[src/rtl/regbank_write_issuer_if.sv]
// regbank_write_issuer_if: request, clear and bank-write signals shared by the datapath,
// the write issuer and the register bank.
interface regbank_write_issuer_if #(
    parameter int DATA_WIDTH = 32
);
    logic                  req_valid;
    logic                  req_ready;
    logic [4:0]            req_reg;
    logic [DATA_WIDTH-1:0] req_data;
    logic [DATA_WIDTH-1:0] req_pid;
    logic                  req_jal;
    logic                  req_rwc;
    logic [DATA_WIDTH-1:0] req_pc;
    logic                  clr_start;
    logic [DATA_WIDTH-1:0] clr_pid;
    logic                  clr_ready;
    logic                  clr_done;
    logic                  err_pid;
    logic                  RegWrite;
    logic [4:0]            WriteRegister;
    logic [DATA_WIDTH-1:0] WriteData;
    logic [DATA_WIDTH-1:0] writepId;
    logic                  Jal;
    logic                  rwc;
    logic [DATA_WIDTH-1:0] PC;

    modport master (
        output req_valid, req_reg, req_data, req_pid, req_jal, req_rwc, req_pc, clr_start, clr_pid,
        input  req_ready, clr_ready, clr_done, err_pid,
        input  RegWrite, WriteRegister, WriteData, writepId, Jal, rwc, PC
    );

    modport slave (
        input  req_valid, req_reg, req_data, req_pid, req_jal, req_rwc, req_pc, clr_start, clr_pid,
        output req_ready, clr_ready, clr_done, err_pid,
        output RegWrite, WriteRegister, WriteData, writepId, Jal, rwc, PC
    );
endinterface

[src/rtl/regbank_write_issuer.sv]
// regbank_write_issuer: buffers datapath writebacks in a small FIFO and issues them to the
// register bank one per cycle; also sequences a zeroing sweep of registers 1..31 of one track.
module regbank_write_issuer #(
    parameter int DATA_WIDTH = 32,
    parameter int TRACKS     = 2,
    parameter int FIFO_DEPTH = 4
) (
    input logic                   clock,
    input logic                   reset,
    regbank_write_issuer_if.slave bus
);
    localparam int AW = $clog2(FIFO_DEPTH);
    localparam int CW = AW + 1;
    localparam logic [CW-1:0] FULL = CW'(FIFO_DEPTH);
    localparam logic [DATA_WIDTH-1:0] TRACK_LIMIT = DATA_WIDTH'(TRACKS);
    localparam logic [1:0] IDLE  = 2'd0;
    localparam logic [1:0] DRAIN = 2'd1;
    localparam logic [1:0] CLEAR = 2'd2;
    localparam logic [1:0] DONE  = 2'd3;

    logic [1:0]            state;
    logic [1:0]            state_next;
    logic [CW-1:0]         count;
    logic [AW-1:0]         wr_ptr;
    logic [AW-1:0]         rd_ptr;
    logic [4:0]            idx;
    logic [DATA_WIDTH-1:0] clr_track;
    logic [4:0]            f_reg  [FIFO_DEPTH];
    logic [DATA_WIDTH-1:0] f_data [FIFO_DEPTH];
    logic [DATA_WIDTH-1:0] f_pid  [FIFO_DEPTH];
    logic [DATA_WIDTH-1:0] f_pc   [FIFO_DEPTH];
    logic                  f_jal  [FIFO_DEPTH];
    logic                  f_rwc  [FIFO_DEPTH];
    logic                  accept;
    logic                  pid_ok;
    logic                  push;
    logic                  pop;
    logic                  clr_bad;
    logic                  clr_go;

    assign bus.req_ready = count < FULL && state == IDLE;
    assign bus.clr_ready = state == IDLE;
    assign accept  = bus.req_valid && bus.req_ready;
    // Cross-track writes always target track 1, so their pid field is not range checked.
    assign pid_ok  = bus.req_rwc || bus.req_pid < TRACK_LIMIT;
    assign push    = accept && pid_ok;
    assign pop     = (state == IDLE || state == DRAIN) && count != '0;
    assign clr_bad = state == IDLE && bus.clr_start && bus.clr_pid >= TRACK_LIMIT;
    assign clr_go  = state == IDLE && bus.clr_start && bus.clr_pid < TRACK_LIMIT;

    always_comb begin
        state_next = state == IDLE  ? (clr_go ? DRAIN : IDLE) :
                     state == DRAIN ? (count == '0 ? CLEAR : DRAIN) :
                     state == CLEAR ? (idx == 5'd31 ? DONE : CLEAR) : IDLE;
    end

    always_ff @(posedge clock) begin
        if (push) begin
            f_reg[wr_ptr]  <= bus.req_reg;
            f_data[wr_ptr] <= bus.req_data;
            f_pid[wr_ptr]  <= bus.req_pid;
            f_pc[wr_ptr]   <= bus.req_pc;
            f_jal[wr_ptr]  <= bus.req_jal;
            f_rwc[wr_ptr]  <= bus.req_rwc;
        end
    end

    always_ff @(posedge clock or posedge reset) begin
        if (reset) begin
            state             <= IDLE;
            count             <= '0;
            wr_ptr            <= '0;
            rd_ptr            <= '0;
            idx               <= '0;
            clr_track         <= '0;
            bus.err_pid       <= 1'b0;
            bus.clr_done      <= 1'b0;
            bus.RegWrite      <= 1'b0;
            bus.WriteRegister <= '0;
            bus.WriteData     <= '0;
            bus.writepId      <= '0;
            bus.Jal           <= 1'b0;
            bus.rwc           <= 1'b0;
            bus.PC            <= '0;
        end else begin
            state        <= state_next;
            count        <= count + CW'(push) - CW'(pop);
            wr_ptr       <= push ? wr_ptr + 1'b1 : wr_ptr;
            rd_ptr       <= pop ? rd_ptr + 1'b1 : rd_ptr;
            clr_track    <= clr_go ? bus.clr_pid : clr_track;
            idx          <= state == DRAIN ? 5'd1 : (state == CLEAR && idx != 5'd31) ? idx + 5'd1 : idx;
            bus.err_pid  <= (accept && !pid_ok) || clr_bad;
            bus.clr_done <= state == DONE;
            bus.RegWrite <= pop || state == CLEAR;
            if (pop) begin
                bus.WriteRegister <= f_reg[rd_ptr];
                bus.WriteData     <= f_data[rd_ptr];
                bus.writepId      <= f_pid[rd_ptr];
                bus.Jal           <= f_jal[rd_ptr];
                bus.rwc           <= f_rwc[rd_ptr];
                bus.PC            <= f_pc[rd_ptr];
            end else if (state == CLEAR) begin
                bus.WriteRegister <= idx;
                bus.WriteData     <= '0;
                bus.writepId      <= clr_track;
                bus.Jal           <= 1'b0;
                bus.rwc           <= 1'b0;
            end
        end
    end
endmodule
[src/flat_wrapper.sv]
// flat-port wrapper written by rule: the top's interface ports become plain ports
module regbank_write_issuer_flat 
#(
    parameter int DATA_WIDTH = 32,
    parameter int TRACKS     = 2,
    parameter int FIFO_DEPTH = 4
)
  (clock, reset, bus_req_valid, bus_req_reg, bus_req_data, bus_req_pid, bus_req_jal, bus_req_rwc, bus_req_pc, bus_clr_start, bus_clr_pid, bus_req_ready, bus_clr_ready, bus_clr_done, bus_err_pid, bus_RegWrite, bus_WriteRegister, bus_WriteData, bus_writepId, bus_Jal, bus_rwc, bus_PC);
  regbank_write_issuer_if #(.DATA_WIDTH(DATA_WIDTH)) bus_i ();
  input logic clock;
  input logic reset;
  input wire logic [$bits(bus_i.req_valid)-1:0] bus_req_valid;
  input wire logic [$bits(bus_i.req_reg)-1:0] bus_req_reg;
  input wire logic [$bits(bus_i.req_data)-1:0] bus_req_data;
  input wire logic [$bits(bus_i.req_pid)-1:0] bus_req_pid;
  input wire logic [$bits(bus_i.req_jal)-1:0] bus_req_jal;
  input wire logic [$bits(bus_i.req_rwc)-1:0] bus_req_rwc;
  input wire logic [$bits(bus_i.req_pc)-1:0] bus_req_pc;
  input wire logic [$bits(bus_i.clr_start)-1:0] bus_clr_start;
  input wire logic [$bits(bus_i.clr_pid)-1:0] bus_clr_pid;
  output wire logic [$bits(bus_i.req_ready)-1:0] bus_req_ready;
  output wire logic [$bits(bus_i.clr_ready)-1:0] bus_clr_ready;
  output wire logic [$bits(bus_i.clr_done)-1:0] bus_clr_done;
  output wire logic [$bits(bus_i.err_pid)-1:0] bus_err_pid;
  output wire logic [$bits(bus_i.RegWrite)-1:0] bus_RegWrite;
  output wire logic [$bits(bus_i.WriteRegister)-1:0] bus_WriteRegister;
  output wire logic [$bits(bus_i.WriteData)-1:0] bus_WriteData;
  output wire logic [$bits(bus_i.writepId)-1:0] bus_writepId;
  output wire logic [$bits(bus_i.Jal)-1:0] bus_Jal;
  output wire logic [$bits(bus_i.rwc)-1:0] bus_rwc;
  output wire logic [$bits(bus_i.PC)-1:0] bus_PC;
  assign bus_i.req_valid = bus_req_valid;
  assign bus_i.req_reg = bus_req_reg;
  assign bus_i.req_data = bus_req_data;
  assign bus_i.req_pid = bus_req_pid;
  assign bus_i.req_jal = bus_req_jal;
  assign bus_i.req_rwc = bus_req_rwc;
  assign bus_i.req_pc = bus_req_pc;
  assign bus_i.clr_start = bus_clr_start;
  assign bus_i.clr_pid = bus_clr_pid;
  assign bus_req_ready = bus_i.req_ready;
  assign bus_clr_ready = bus_i.clr_ready;
  assign bus_clr_done = bus_i.clr_done;
  assign bus_err_pid = bus_i.err_pid;
  assign bus_RegWrite = bus_i.RegWrite;
  assign bus_WriteRegister = bus_i.WriteRegister;
  assign bus_WriteData = bus_i.WriteData;
  assign bus_writepId = bus_i.writepId;
  assign bus_Jal = bus_i.Jal;
  assign bus_rwc = bus_i.rwc;
  assign bus_PC = bus_i.PC;
  regbank_write_issuer #(.DATA_WIDTH(DATA_WIDTH), .TRACKS(TRACKS), .FIFO_DEPTH(FIFO_DEPTH)) u_core (.clock(clock), .reset(reset), .bus(bus_i));
endmodule
[config.mk]
export PLATFORM = ihp-sg13g2
export DESIGN_NAME = regbank_write_issuer_flat
export DESIGN_NICKNAME = d
export VERILOG_FILES = /design/src/rtl/regbank_write_issuer_if.sv /design/src/rtl/regbank_write_issuer.sv /design/src/flat_wrapper.sv
export SDC_FILE = /design/constraint.sdc
export NUM_CORES = 1
export LEC_CHECK = 0
export BUFFER_PORTS_ARGS = -buffer_cell sg13g2_buf_4
export CAP_MARGIN = 20
export CORE_ASPECT_RATIO = 0.5
export CORE_MARGIN = 20
export CORE_UTILIZATION = 50
export DETAILED_ROUTE_END_ITERATION = 10
export GPL_ROUTABILITY_DRIVEN = 0
export PLACE_DENSITY = 0.79
export SLEW_MARGIN = 0
export SYNTH_ARGS = -nofsm -noshare
export SYNTH_HDL_FRONTEND = slang
export SYNTH_SLANG_ARGS = --single-unit
[constraint.sdc]
create_clock -name clock -period 7.1 [get_ports clock]
set_input_delay 0 -clock clock [delete_from_list [all_inputs] [get_ports clock]]
set_output_delay 0 -clock clock [all_outputs]
set_load 0.005 [all_outputs]
; ---- After elaboration in Yosys (flattened, before gate mapping)
; Memories as Yosys holds them, arrays and structs flattened. A register that Yosys moved wholly into a read port is not among the register bits.
; Index checks and enable logic that the tools add are counted.
[word_totals]
input_bits = 139
mem_bits_rw = 412
memories = 6
register_bits = 120
output_inout_bits = 108
elab_cells = 72
[classes]
addsub = 5
reduce_logical = 19
n_lt_le_gt_ge = 4
muxes = 19
eq_ne = 5
[memory_table]
columns = name, depth, width, rd, rd_ports_with_merged_regs, wr, line_no
row1 = u_core.f_data, 4, 32, 1, 0, 1, regbank_write_issuer.sv:29  ; logic [DATA_WIDTH-1:0] f_data [FIFO_DEPTH];
row2 = u_core.f_pc, 4, 32, 1, 1, 1, regbank_write_issuer.sv:31  ; logic [DATA_WIDTH-1:0] f_pc [FIFO_DEPTH];
row3 = u_core.f_pid, 4, 32, 1, 0, 1, regbank_write_issuer.sv:30  ; logic [DATA_WIDTH-1:0] f_pid [FIFO_DEPTH];
row4 = u_core.f_reg, 4, 5, 1, 0, 1, regbank_write_issuer.sv:28  ; logic [4:0] f_reg [FIFO_DEPTH];
row5 = u_core.f_jal, 4, 1, 1, 0, 1, regbank_write_issuer.sv:32  ; logic f_jal [FIFO_DEPTH];
row6 = u_core.f_rwc, 4, 1, 1, 0, 1, regbank_write_issuer.sv:33  ; logic f_rwc [FIFO_DEPTH];
[op_table]
columns = operator, count
row1 = $mux W32, 4
row2 = $lt A32 B2 Y1 const B, 2
row3 = $ge A32 B2 Y1 const B, 1
row4 = $mux W5, 4
row5 = $logic_and A1 B1 Y1, 9
row6 = $mux W2, 4
row7 = $mux W1, 7
row8 = $add A5 B1 Y5 const B, 1
row9 = $eq A5 B5 Y1 const B, 1
row10 = $ne A5 B5 Y1 const B, 1
row11 = $add A2 B1 Y2 const B, 2
row12 = $eq A2 B2 Y1 const B, 2
row13 = $logic_or A1 B1 Y1, 4
row14 = $reduce_bool A2 Y1, 2
row15 = $add A3 B1 Y3, 1
row16 = $logic_not A3 Y1, 1
row17 = $lt A3 B3 Y1 const B, 1
row18 = $reduce_bool A3 Y1, 1
row19 = $sub A3 B1 Y3, 1
row20 = $eq A2 B1 Y1 const B, 1
row21 = $logic_not A2 Y1, 1
row22 = $logic_not A1 Y1, 1

; ---- Longest topological paths before layout
[logic_depth]
ltp_word = 6
depth_mapped = 10

; ---- Worst setup path after synthesis
; Ideal clock, no wire load.
[synth_timing]
path_kind = register -> register
startpoint = register u_core.state[0]
endpoint = memory u_core.f_pid[2][27]
setup_ns = 0.122
path_stages_with_launch = 11
t_arrival_ns = 1.185
required_time_ns = 6.978
path_buffers = 5
setup_slack_ns = 5.793
synth_period_minus_slack_ns = 1.307
path_cell_list = dfrbpq_1 buf_8 nor3_2 and2_1 buf_8 nand3b_1 nor2_2 buf_8 buf_16 buf_16 mux2_1
[synth_between]
elab_chain_len = 6
[synth_rtl]
columns = item, line_no
row1 = start: declaration, regbank_write_issuer.sv:21  ; logic [1:0] state;
row2 = start signal: assignment, regbank_write_issuer.sv:86  ; state <= state_next;
row3 = $logic_not A2 Y1, regbank_write_issuer.sv:41  ; assign bus.req_ready = count < FULL && state == IDLE;
row4 = $logic_and A1 B1 Y1, regbank_write_issuer.sv:41
row5 = net bus_req_ready, flat_wrapper.sv:21  ; output wire logic [$bits(bus_i.req_ready)-1:0] bus_req_ready;
row6 = $logic_and A1 B1 Y1, regbank_write_issuer.sv:43  ; assign accept = bus.req_valid && bus.req_ready;
row7 = $logic_and A1 B1 Y1, regbank_write_issuer.sv:46  ; assign push = accept && pid_ok;
row8 = $mux W1, regbank_write_issuer.sv:58  ; if (push) begin
row9 = $mux W1 (not written as such), regbank_write_issuer.sv:61  ; f_pid[wr_ptr] <= bus.req_pid;
row10 = end: declaration, regbank_write_issuer.sv:30
; The timed path passes the listed nets, and every way through them passes these cells.

; ---- Worst setup path after layout
[layout_timing]
startpoint = input port bus_req_pid[15]
endpoint = memory u_core.f_data[0][9]
[layout_between]
elab_chain_len = 5
[layout_rtl]
columns = item, line_no
row1 = start: declaration, flat_wrapper.sv:15  ; input wire logic [$bits(bus_i.req_pid)-1:0] bus_req_pid;
row2 = $lt A32 B2 Y1, regbank_write_issuer.sv:45  ; assign pid_ok = bus.req_rwc || bus.req_pid < TRACK_LIMIT;
row3 = $logic_or A1 B1 Y1, regbank_write_issuer.sv:45
row4 = $logic_and A1 B1 Y1, regbank_write_issuer.sv:46
row5 = $mux W1, regbank_write_issuer.sv:58
row6 = $mux W1 (not written as such), regbank_write_issuer.sv:60  ; f_data[wr_ptr] <= bus.req_data;
row7 = end: declaration, regbank_write_issuer.sv:29
; Every way passes these cells.

==> metrics.csv <==
metric,value,unit
yosysWarnings,1,
synth.avg_cell_area,27.94,µm²
die-area,0.1169,mm²
cts_buffers,88,
place_area,0.05037,mm²
violations,max-fanout violations,
synth_area_leaders,"dfrbpq_1, mux2_1, mux4_1",
die_h,252.0,µm
fillers,3729,
htreeDepth,4,
num_rows,55,
rsz0062_at_grt,no,
slowest_stage,dlygate4sd3_1,
antenna_found_initial,0,
drive_gt1_share,14.05,%
ys_top_cells_by_count,"dfrbpq_1, mux2_1, mux4_1",
clock-sinks,564,
fin_cells,2484,
crit_start,bus_req_pid[15],
final_design_area_no_fill,0.05653,mm²
worst_pin_slew,0.6544,ns
skew,0.007445,ns
fin_crit_sh,41.87,%
drc,0,
fmax,0.3364,GHz
n_antenna_cell,0,
fin_nets,2615,
drtIter0Drc,705,
syn_to_final_growth,25.81,%
initial_core_util,51.05,%
core_area,0.08802,mm²
worst_setup_path_end_kind,flop,
cp_slowest_stage_delay,0.40,ns
cts_setup_buffers,0,
critical_path_class,input pin to flop,
clkLatencyLatePin,0.32,ns
finalCriticalPeriod,2.972,ns
power.leakage,2483,nW
synth-seq-area-share,61.49,%
max_slew_margin,73.90,%
worstPathMaxFanout,8,
routed_wl,80.53,mm
maxSlewViolCount,0,
synth-main-ff-cell,dfrbpq_1,
cap_violations,0,
ys_seq_elements,564,
setup_slack,4.128,ns
cts_tree,built,
post-synth-top-count-cell,dfrbpq_1,
setup_viol,0,
crit_top_cell,buf_1,
vdd_drop_max,2.661,mV
num_io_pins,247,
post-dp-hpwl,59.47,mm
syn-cell-area,0.04493,mm²
io_buffer_count,246,
powerDensity,217.0,mW/mm²
reg.largest.list,"u_core.f_data: 128 flops, u_core.f_pc: 128 flops, u_core.f_pid: 128 flops",
die_width,464.0,µm
syn_inst,1608,
grt_usage,8.821,%
drt-pass1-iter-count,4,
dp_slack,4.164,ns
hold_path.class,input pin to async pin,
fin_util,64.23,%
viasPerCell,5.924,
grt_max_degree,17,
metal2Wirelength,46.53,mm
critPathLaunchType,input pin,
vias,14720,
ant_nets,0,
arrival,3.18,ns
clkTransAtPathRegs,0.03,ns
crit_buf_inv,8,
timing.rr.start,u_core.state[0],
yosys.area.top_type_share,61.49,%
nWellTaps,0,
crit_chain,dlygate4sd3_1 -> buf_4 -> nor4_1 -> and4_1 -> a21oi_1 -> nor2_2 -> buf_1 -> buf_1 -> buf_1 -> buf_1 -> buf_1 -> buf_1 -> mux2_1,
crit_family,buffers and inverters,
cts_hold_buffers,107,
routedWlPerCell,32.42,µm
grt_pass1_wl,122.0,mm
cts_max_path_buffers,3,
outcome,"complete, but fails checks",
cts-root-buf,buf_16,
dr_wl_metal4,834,µm
fin_setup_tns,0,ns
grt_pass1_vias,16170,
cp.required,7.31,ns
place_inst,2279,
yosys.area.top_type,dfrbpq_1,
r2r_setup_slack,4.40,ns
grt-ovfl-total,0,
drv_fanout,1,
ys_types,31,
dr_wl_metal3,33.16,mm
post_cts_resized,0,
hold_viol,0,
-- final cells by class --
class                   instances  area [µm²]  area share [%]
clock buffers                  97        4400           7.783
multi-input cells             852       14770           26.13
clock inverters                 1       10.89         0.01926
flip-flops and latches        564       27630           48.88
inverters                      43       234.1          0.4140
repair buffers                515        6494           11.49
tie cells                     412        2990           5.289
-- path summary, 6_finish.rpt --
path | end | cells after the start
max reg2reg | u_core.f_pc[2][28] | 10
max in group asynchronous | u_core.clr_track[30] | 6
min in group clock | u_core.clr_track[1] | 5
min reg2reg | u_core.clr_track[4] | 1
min | u_core.bus.PC[4] | 2
max | u_core.f_data[0][9] | 13
-- layout by cell type, fill, tap and decap left out, types with 3 or more instances in the layout --
master | netlist | routed
dlygate4sd3_1 | 0 | 107
mux2_1 | 441 | 441
or2_1 | 3 | 3
o21ai_1 | 51 | 51
nor2b_1 | 69 | 69
a22oi_1 | 34 | 34
inv_1 | 43 | 43
nand2_1 | 46 | 46
nor3_1 | 7 | 7
a21oi_1 | 47 | 47
buf_1 | 47 | 162
buf_16 | 16 | 97
xor2_1 | 4 | 4
nor4_1 | 15 | 15
tiehi | 1 | 412
nand3_1 | 3 | 3
buf_4 | 11 | 246
mux4_1 | 103 | 103
nor2_2 | 4 | 4
dfrbpq_1 | 564 | 564
nor2_1 | 12 | 12
and2_1 | 3 | 3
-- worst register-to-register path, stage by stage, from the launching register on --
cell      delay [ns]
dfrbpq_1        0.24
nor3_2          0.18
and2_1          0.17
nand3b_1        0.17
nor2_2          0.23
buf_1           0.28
buf_1           0.29
buf_1           0.27
buf_1           0.24
buf_1           0.27
mux2_1          0.23
-- per-layer routing --
| metal | vias up | part of all wire [%] | global-route usage [%] |
|---|---|---|---|
| Metal1 | 7670 | - | - |
| Metal2 | 6899 | 58 | 23.12 |
| Metal3 | 146 | 41 | 13.25 |
| Metal4 | 0 | 1.0 | 0.03656 |
| Metal5 | - | 0 | 0 |
-- kinds of logic (layout without fill, tap and decap cells) --
group	Yosys count	count (layout)	share of synthesized area (%)
buf+inv	191	656	5.617
compound gates	133	133	2.832
mux	544	544	26.54
xor+xnor	5	5	0.1615
flops	564	564	61.49
other cells	1	412	0.01615
simple gates	170	170	3.339
-- report_power, final --
part	internal (mW)	switching (mW)	total (mW)
Combinational	1.71	0.893	2.61
Clock	1.98	0.962	2.95
Sequential	6.20	0.511	6.71
-- through the flow --
stage               hold WS [ns]  power (mW)
finish                   0.07135       12.27
global route             0.07552       12.69
CTS                      0.04951       12.31
detailed placement        0.1997       9.299
global placement          0.1955       9.231
floorplan                 0.1244       8.498
Power figures use the tool's default switching activity.
